[config.mk]
export PLATFORM = ihp-sg13g2
export DESIGN_NAME = sync_fifo
export DESIGN_NICKNAME = d
export VERILOG_FILES = /design/src/rtl/sync_fifo.sv
export SDC_FILE = /design/constraint.sdc
export NUM_CORES = 1
export LEC_CHECK = 0
export BUFFER_PORTS_ARGS = -buffer_cell sg13g2_buf_2
export CORE_MARGIN = 20
export CORE_UTILIZATION = 40
export DETAILED_ROUTE_END_ITERATION = 8
export PLACE_DENSITY_LB_ADDON = 0.2
export REMOVE_ABC_BUFFERS = 1
export SYNTH_ARGS = -nofsm -noshare
export SYNTH_HDL_FRONTEND = slang
export SYNTH_SLANG_ARGS = --single-unit
[constraint.sdc]
create_clock -name clk -period 1.12 [get_ports clk]
set_clock_uncertainty 0.05 [all_clocks]
set_input_delay 0.168 -clock clk [delete_from_list [all_inputs] [get_ports clk]]
set_output_delay 0.168 -clock clk [all_outputs]
set_load 0.02 [all_outputs]
[src/rtl/sync_fifo.sv]
// Small synchronous skid FIFO with registered storage and a synchronous flush.
//   push/wdata : write when push (caller guarantees !full)
//   pop/rdata  : rdata is the current head; pop advances it (caller guarantees !empty)
//   flush      : empties the FIFO, overriding push and pop in the same cycle
//   full/empty : occupancy flags decoded from the pointers
module sync_fifo #(
    parameter int unsigned WIDTH = 8,
    parameter int unsigned DEPTH = 4
) (
    input  logic             clk,
    input  logic             rst_n,
    input  logic             push,
    input  logic [WIDTH-1:0] wdata,
    input  logic             pop,
    input  logic             flush,
    output logic [WIDTH-1:0] rdata,
    output logic             full,
    output logic             empty
);

    localparam int unsigned AW = (DEPTH > 1) ? $clog2(DEPTH) : 1;

    // One extra pointer bit distinguishes full from empty.
    logic [AW:0]      wr_ptr;
    logic [AW:0]      rd_ptr;
    logic [WIDTH-1:0] mem [DEPTH];

    // Pointer update
    always_ff @(posedge clk or negedge rst_n) begin
        if (!rst_n) begin
            wr_ptr <= '0;
            rd_ptr <= '0;
        end else if (flush) begin
            wr_ptr <= '0;
            rd_ptr <= '0;
        end else begin
            if (push) wr_ptr <= wr_ptr + (AW+1)'(1);
            if (pop)  rd_ptr <= rd_ptr + (AW+1)'(1);
        end
    end

    // Storage
    always_ff @(posedge clk) begin
        if (push && !flush) mem[wr_ptr[AW-1:0]] <= wdata;
    end

    assign rdata = mem[rd_ptr[AW-1:0]];
    assign empty = (wr_ptr == rd_ptr);
    assign full  = (wr_ptr[AW] != rd_ptr[AW]) && (wr_ptr[AW-1:0] == rd_ptr[AW-1:0]);

endmodule

==> results_tabular.tex, run 1 <==
\begin{tabular}{lr}
\hline
Metric & Value \\
\hline
\multicolumn{2}{l}{\textbf{CTS}} \\
\quad Clock latency at the later pin of the worst-skew pair & about 220 ps \\
\quad CTS Root Buffer Type & sg13g2\_buf\_4 \\
\quad \# H-tree levels & 3 \\
\quad Total CTS buffers & 9 \\
\quad Hold buffer count at cts & 0 \\
\quad Clock transition at the registers of the reported paths & about 40 ps \\
\quad Count of clock tree sinks & 38 \\
\quad TritonCTS clock tree & built \\
\quad Clk buf depth & 2 \\
\multicolumn{2}{l}{\textbf{Floorplan}} \\
\quad Die extent in x & 128 µm \\
\quad Height of the die & $\sim$130 µm \\
\quad Die ar. & 16400 µm² \\
\quad Std cell rows & 22 \\
\quad Number of primary I/O pins & 23 \\
\quad Core area & 7300 µm² \\
\quad Well tap count & 0 \\
\quad Initial Utilization & 0.424 \\
\multicolumn{2}{l}{\textbf{Global routing}} \\
\quad Metal3 GRT Util & 0.0757 \\
\quad Metal2 track utilization from global routing & 0.108 \\
\quad Metal4 Usage GRT & 0 \\
\quad Initial antenna violation count & 0 \\
\quad Global router's overall resource usage & 0.0449 \\
\quad Most heavily used metal layer in global routing & Metal2 \\
\quad Number of global-route vias before repair & 1198 \\
\quad Wire length of the first global-routing pass & 7.76 mm \\
\quad Maximum number of pins on one net before global-route repair & 9 \\
\quad Remaining Overflow, GRT & 0 \\
\multicolumn{2}{l}{\textbf{Synth}} \\
\quad Most common flop cell mapped by yosys & sg13g2\_dfrbpq\_1 \\
\quad Number of distinct library cell variants in the gate-level netlist after synthesis & 17 \\
\quad Share of the synthesized area in the top cell type & 0.600 \\
\quad Average instance area after synthesis & 27.7 µm² \\
\quad Top-count cell post-synth & sg13g2\_dfrbpq\_1 \\
\quad Number of synthesis warnings & 1 \\
\quad Commonest cells in the synthesized netlist & sg13g2\_dfrbpq\_1 (38), sg13g2\_mux2\_1 (32), sg13g2\_mux4\_1 (8), sg13g2\_nor2\_1 (8), sg13g2\_xnor2\_1 (5) \\
\quad Cell taking the most area after synthesis & sg13g2\_dfrbpq\_1 \\
\quad Number of cells produced by synthesis & 112 \\
\quad Number of synthesized register bits & 38 \\
\quad Post-Synthesis Cell Area & a little over 3000 µm² \\
\quad Ranking of synthesized cells by area & sg13g2\_dfrbpq\_1 (60\%), sg13g2\_mux2\_1 (19\%), sg13g2\_mux4\_1 (9.8\%), sg13g2\_xnor2\_1 (2.3\%), sg13g2\_nor2\_1 (1.9\%) \\
\quad Sequential fraction of the synthesis area & 0.600 \\
\multicolumn{2}{l}{\textbf{Timing}} \\
\quad Headroom to the max-slew limit & 0.940 \\
\quad Hold Worst Slack & 71.6 ps \\
\quad Final clock period utilization by the worst path & 0.997 \\
\quad Count of final hold-check violations & 0 \\
\quad Unrepaired setup endpoints after global routing & true \\
\quad Finish-stage setup viols & 0 \\
\quad Setup TNS & 0 ps \\
\quad Pins over their fanout limit & 0 \\
\quad Max Transition Viols Final & 0 \\
\quad Tightest Pin Transition & 150 ps \\
\quad Highest achievable clock rate & 0.895 GHz \\
\quad Period minus WS final & 1120 ps \\
\multicolumn{2}{l}{\textbf{Worst hold path}} \\
\quad Hold Crit Depth & 2 \\
\quad Worst hold start & flush \\
\quad Hold Crit Class & input port to flip-flop \\
\quad End of the worst hold path & rd\_ptr[1] \\
\multicolumn{2}{l}{\textbf{Drt}} \\
\quad Routed len/inst & 26.1 µm \\
\quad TritonRoute pass-1 iters & 4 \\
\quad DRC viols & 0 \\
\quad Metal3 layer wire length in the routed design & between 2 and 2.5 mm \\
\quad Number of DRC markers after the initial detailed-route iteration & 33 \\
\quad Post-route Metal2 wirelength & around 2.5 mm \\
\quad Sum of Metal4 wire segment lengths after detailed routing & approximately 6 µm \\
\quad Remaining antenna violation count after routing & 0 \\
\quad Wire length reported by the detailed router & 4.70 mm \\
\quad Number of vias per cell after detailed routing & 5.46 \\
\quad Overall via count from detail\_route & a little under 1k \\
\multicolumn{2}{l}{\textbf{Final layout}} \\
\quad Antenna diode count & 0 \\
\quad Final Core Density & 0.518 \\
\quad Post-layout instance area & 3780 µm² \\
\quad Area added between synthesis and finish & 22.0\% \\
\quad NumNets Final & 193 \\
\quad Number of inserted filler cells in the final layout & 411 \\
\quad Ratio of cells with drive above 1 in the final layout & 0.244 \\
\multicolumn{2}{l}{\textbf{Power and ir drop}} \\
\quad Power density over cell area & about 950 nW/µm² \\
\quad VDD IR-drop max & $\sim$3.8 mV \\
\quad Static Leakage & roughly 240 nW \\
\multicolumn{2}{l}{\textbf{Placement}} \\
\quad Placer congestion estimate & 0.481 \\
\quad DP Area & roughly 3600 µm² \\
\quad Detailed placement HPWL & between 3 and 4 mm \\
\quad Count of input and output buffers & 22 \\
\multicolumn{2}{l}{\textbf{Critical path}} \\
\quad Worst-case register-to-register setup slack & approximately 200 ps \\
\quad Length in cells of the worst reg-to-reg path & 4 \\
\quad Maximum fanout count along the critical path & 8 \\
\quad Critical register-to-register path startpoint & wr\_ptr[0] \\
\quad Data required time of the critical path & $\sim$900 ps \\
\quad Startpoint-to-endpoint class of the critical path & flip-flop to output pin \\
\quad CP Launch Type & flip-flop \\
\quad Element type at the critical path end & output pin \\
\quad FF-to-FF End & mem[1][1] \\
\quad Worst endpoint data arrival time & 900 ps \\
\multicolumn{2}{l}{\textbf{Run}} \\
\quad Count of maximum capacitance violations & 0 \\
\multicolumn{2}{l}{\textbf{Status}} \\
\quad Status & finished, final reports clean \\
\hline
\end{tabular}
-- worst max-delay path, stage by stage, from the launching register on --
cell	delay (ps)
sg13g2_dfrbpq_2	230
sg13g2_buf_16	100
sg13g2_mux4_1	230
sg13g2_buf_2	110
-- state kept, by name, summed over array words and instances (netlist names) --
signal / cells
wr_ptr: 3
rd_ptr: 3
mem: 32
-- kinds of logic after synthesis --
| family | count (synthesis) | synth area share |
|---|---|---|
| buffers and inverters | 5 | 0.0135 |
| DFF | 38 | 0.600 |
| muxes | 40 | 0.286 |
| other | 1 | 0.00234 |
| and+or+nand+nor | 19 | 0.0562 |
| xor gates and xnor gates | 9 | 0.0421 |
-- report_power, final --
part	internal (W)	switching, W
logic	0.000367	0.000219
clock network	0.000299	0.000293
registers	0.00229	0.000122
total	0.00295	0.000633
-- worst max-delay path by stage --
stage | to | depth (start not counted) | from
after floorplan | full | 3 | rd_ptr[0]
after global placement | mem[0][7] | 5 | flush
after detailed placement | mem[1][3] | 4 | wr_ptr[0]
after CTS | rdata[5] | 3 | rd_ptr[0]
after global routing | rdata[2] | 3 | rd_ptr[0]
final | rdata[5] | 3 | rd_ptr[0]
-- layout make-up --
cell class | count | area (µm²) | share of cell area
inverter | 1 | 5.44 | 0.00144
clock buffer | 9 | 131 | 0.0345
multi-input combinational | 68 | 1190 | 0.315
clock inverter | 2 | 10.9 | 0.00288
tie | 32 | 232 | 0.0614
timing repair buffer | 30 | 345 | 0.0911
sequential | 38 | 1870 | 0.494
-- metal layers --
| layer | vias up | part of all wire |
|---|---|---|
| Metal1 | 546 | - |
| Metal2 | 433 | 0.53 |
| Metal3 | 4 | 0.47 |
| Metal4 | 0 | 0.0013 |
| Metal5 | - | 0 |
-- through the flow --
| stage | worst slack (ps) | total power, W | instances |
|---|---|---|---|
| final | 3.19 | 0.00359 | 180 |
| after global routing | -55.0 | 0.00375 | 180 |
| after CTS | -12.5 | 0.00360 | 180 |
| after detailed placement | 139 | 0.00299 | 167 |
| after global placement | 158 | 0.00296 | 167 |
| after floorplan | 83.3 | 0.00279 | 139 |
-- placed cells by master (no fill, tap or decap), drive strengths merged --
cell,instances
mux2,32
inv,3
dfrbpq,38
nand3,2
nand3b,1
nor2,9
nand2,3
nand2b,2
and3,1
xnor2,5
mux4,8
xor2,4
buf,39
tiehi,32
nor3,1
-- timing repair --
action | 4_1_cts | 5_1_grt
resized for setup | 3 | 4
pin swaps | 0 | 1
endpoints found under the setup margin | 8 | 10
setup buffers | 2 | 0
Note: power is estimated with default switching activity, not from simulation.
==> run 2: changes to the inputs <==
- RECOVER_POWER: unset -> 25
==> run 2 against run 1 <==
Fmax is essentially flat. Clock power barely moved. Combinational power about the same. Count of clock-buffer cells in the layout stayed put. Via count grew 0.10%. Highest routed layer unchanged.
==> results_tabular.tex, run 2 (synthesized netlist as in run 1, its figures left out) <==
\begin{tabular}{lr}
\hline
Metric & Value \\
\hline
\multicolumn{2}{l}{\textbf{Critical path}} \\
\quad Cell with the largest stage delay on the worst path & sg13g2\_dfrbpq\_2 \\
\quad Length in cells of the worst reg-to-reg path & 4 (unchanged) \\
\quad Critical register-to-register path startpoint & wr\_ptr[0] \\
\quad CP Launch Type & flip-flop \\
\quad Longest individual stage delay on the worst path & 230 ps (about the same) \\
\quad Worst-path cell chain & buf\_16 -> mux4\_1 -> buf\_2 \\
\quad Maximum fanout count along the critical path & 8 (unchanged) \\
\quad Startpoint-to-endpoint class of the critical path & flip-flop to output pin \\
\quad FF-to-FF End & mem[1][1] \\
\quad Worst-case register-to-register setup slack & 140 ps (-60 ps) \\
\quad Data required time of the critical path & 900 ps (about the same) \\
\quad Element type at the critical path end & output pin \\
\quad Worst endpoint data arrival time & 900 ps (about the same) \\
\multicolumn{2}{l}{\textbf{Placement}} \\
\quad Placer congestion estimate & 0.481 (unchanged) \\
\quad Pre-CTS setup slack & 139 ps (unchanged) \\
\quad Detailed placement HPWL & 3.46 mm (unchanged) \\
\quad Count of input and output buffers & 22 (unchanged) \\
\quad DP Area & 3570 µm² (unchanged) \\
\multicolumn{2}{l}{\textbf{Drt}} \\
\quad Number of DRC markers after the initial detailed-route iteration & 33 (unchanged) \\
\quad Post-route Metal2 wirelength & 2.48 mm (-0.12\%) \\
\quad Metal3 layer wire length in the routed design & 2.21 mm (about the same) \\
\quad Wire length reported by the detailed router & 4.69 mm (-0.11\%) \\
\quad Number of vias per cell after detailed routing & 5.47 (+0.10\%) \\
\quad Routed len/inst & 26.1 µm (-0.11\%) \\
\quad DRC viols & 0 (unchanged) \\
\quad Overall via count from detail\_route & 984 (+0.10\%) \\
\quad Top layer in use & Metal4 \\
\quad Remaining antenna violation count after routing & 0 (unchanged) \\
\quad Sum of Metal4 wire segment lengths after detailed routing & 6 µm (unchanged) \\
\quad TritonRoute pass-1 iters & 4 (unchanged) \\
\multicolumn{2}{l}{\textbf{Run}} \\
\quad Count of maximum capacitance violations & 0 (unchanged) \\
\multicolumn{2}{l}{\textbf{Global routing}} \\
\quad Remaining Overflow, GRT & 0 (unchanged) \\
\quad Initial antenna violation count & 0 (unchanged) \\
\quad Wire length of the first global-routing pass & 7.76 mm (unchanged) \\
\quad Number of global-route vias before repair & 1198 (unchanged) \\
\quad Global router's overall resource usage & 0.0449 (unchanged) \\
\quad Maximum number of pins on one net before global-route repair & 9 (unchanged) \\
\multicolumn{2}{l}{\textbf{CTS}} \\
\quad Total CTS buffers & 9 (unchanged) \\
\quad CTS Root Buffer Type & sg13g2\_buf\_4 \\
\quad Clock transition at the registers of the reported paths & 40 ps (about the same) \\
\quad Clock latency at the later pin of the worst-skew pair & 220 ps (about the same) \\
\quad \# H-tree levels & 3 (unchanged) \\
\quad Clk buf depth & 2 (unchanged) \\
\quad TritonCTS clock tree & built \\
\quad Count of clock tree sinks & 38 (unchanged) \\
\multicolumn{2}{l}{\textbf{Status}} \\
\quad Status & finished, final reports clean \\
\multicolumn{2}{l}{\textbf{Worst hold path}} \\
\quad Hold Crit Class & input port to flip-flop \\
\quad Worst hold start & flush \\
\quad Hold Crit Depth & 2 (unchanged) \\
\quad End of the worst hold path & rd\_ptr[1] \\
\multicolumn{2}{l}{\textbf{Power and ir drop}} \\
\quad Total power after layout & 0.00358 W (about the same) \\
\quad Power density over cell area & 948 nW/µm² (about the same) \\
\quad Static Leakage & 240 nW (about the same) \\
\quad VDD IR-drop max & 5.59 mV (+48\%) \\
\multicolumn{2}{l}{\textbf{Floorplan}} \\
\quad Std cell rows & 22 (unchanged) \\
\quad Height of the die & 128 µm (unchanged) \\
\quad Initial Utilization & 0.424 (unchanged) \\
\quad Number of primary I/O pins & 23 (unchanged) \\
\quad Core area & 7300 µm² (unchanged) \\
\quad Die extent in x & 128 µm (unchanged) \\
\quad Well tap count & 0 (unchanged) \\
\quad Die ar. & 16400 µm² (unchanged) \\
\multicolumn{2}{l}{\textbf{Final layout}} \\
\quad Leading cell types in the layout, fill and taps excluded & sg13g2\_dfrbpq\_1 (35), sg13g2\_mux2\_1 (32), sg13g2\_tiehi (32) \\
\quad NumNets Final & 193 (unchanged) \\
\quad Area added between synthesis and finish & 21.9\% (about the same) \\
\quad Largest register FFs & 32 (unchanged) \\
\quad Antenna diode count & 0 (unchanged) \\
\quad Ratio of cells with drive above 1 in the final layout & 0.233 (-0.0111) \\
\quad Commonest non-fill, non-tap cell in the layout & sg13g2\_dfrbpq\_1 \\
\quad Post-layout instance area & 3780 µm² (about the same) \\
\multicolumn{2}{l}{\textbf{Timing}} \\
\quad Period minus WS final & 1120 ps (-0.0276 ps) \\
\quad Unrepaired setup endpoints after global routing & true \\
\quad Headroom to the max-slew limit & 0.934 (-0.00611) \\
\quad Count of final hold-check violations & 0 (unchanged) \\
\quad Final clock period utilization by the worst path & 0.997 (about the same) \\
\quad Max Transition Viols Final & 0 (unchanged) \\
\quad Tightest Pin Transition & 165 ps (+15.3 ps) \\
\quad Highest achievable clock rate & 0.895 GHz (about the same) \\
\quad Finish-stage setup viols & 0 (unchanged) \\
\quad Setup TNS & 0 ps (unchanged) \\
\quad Pins over their fanout limit & 0 (unchanged) \\
\quad Hold Worst Slack & 71.6 ps (+0.0247 ps) \\
\quad Smallest setup slack after layout & 3.22 ps (+0.0276 ps) \\
\hline
\end{tabular}
run 2: cell count changes in the layout (fill, tap and decap cells not counted):
cell	delta
sg13g2_buf_1	+1
sg13g2_dfrbpq_1	+1
sg13g2_buf_2	-1
sg13g2_dfrbpq_2	-1
run 2: what timing repair did:
item / CTS / global route
setup buffers: 2 / 0
gates resized for setup: 3 / 4
pin swaps: 0 / 1
hold buffers: 0 / 0
setup endpoints to repair: 8 / 10
run 2: critical path, delay by kind of cell (launching register included):
kind / cells / cell delay (ps)
flip-flops: 1 / 230
multiplexers: 1 / 230
buffers and inverters: 2 / 210
run 2: worst max-delay path by stage:
stage,start,slack [ps],endpoint
after floorplan,rd_ptr[0],80,full
after global placement,flush,160,mem[0][7]
after detailed placement,wr_ptr[0],140,mem[1][3]
after CTS,rd_ptr[0],-10,rdata[5]
after global routing,rd_ptr[0],-50,rdata[2]
final,rd_ptr[0],3,rdata[5]
run 2: per-stage QoR:
stage	instances	util
2_1_floorplan	139	-
3_3_place_gp	167	0.489
3_5_place_dp	167	0.489
4_1_cts	180	0.515
5_1_grt	180	0.517
6_report	180	0.517
run 2: final cells by class:
type,instances,area [µm²]
clock buffer,9,131
clock inverter,2,10.9
fill,412,3530
inverter,1,5.44
multi-input combinational,68,1190
sequential,38,1870
tie,32,232
timing repair buffer,30,343
run 2: report_power, final:
group	switching, W	internal [W]
logic	0.000219	0.000367
clock network	0.000293	0.000299
registers	0.000122	0.00228
total	0.000633	0.00295
run 2: per-layer routing:
layer,up-vias,track usage
Metal3,4,0.0757
Metal4,0,0
Metal2,433,0.108
Metal5,-,0
Metal1,547,-
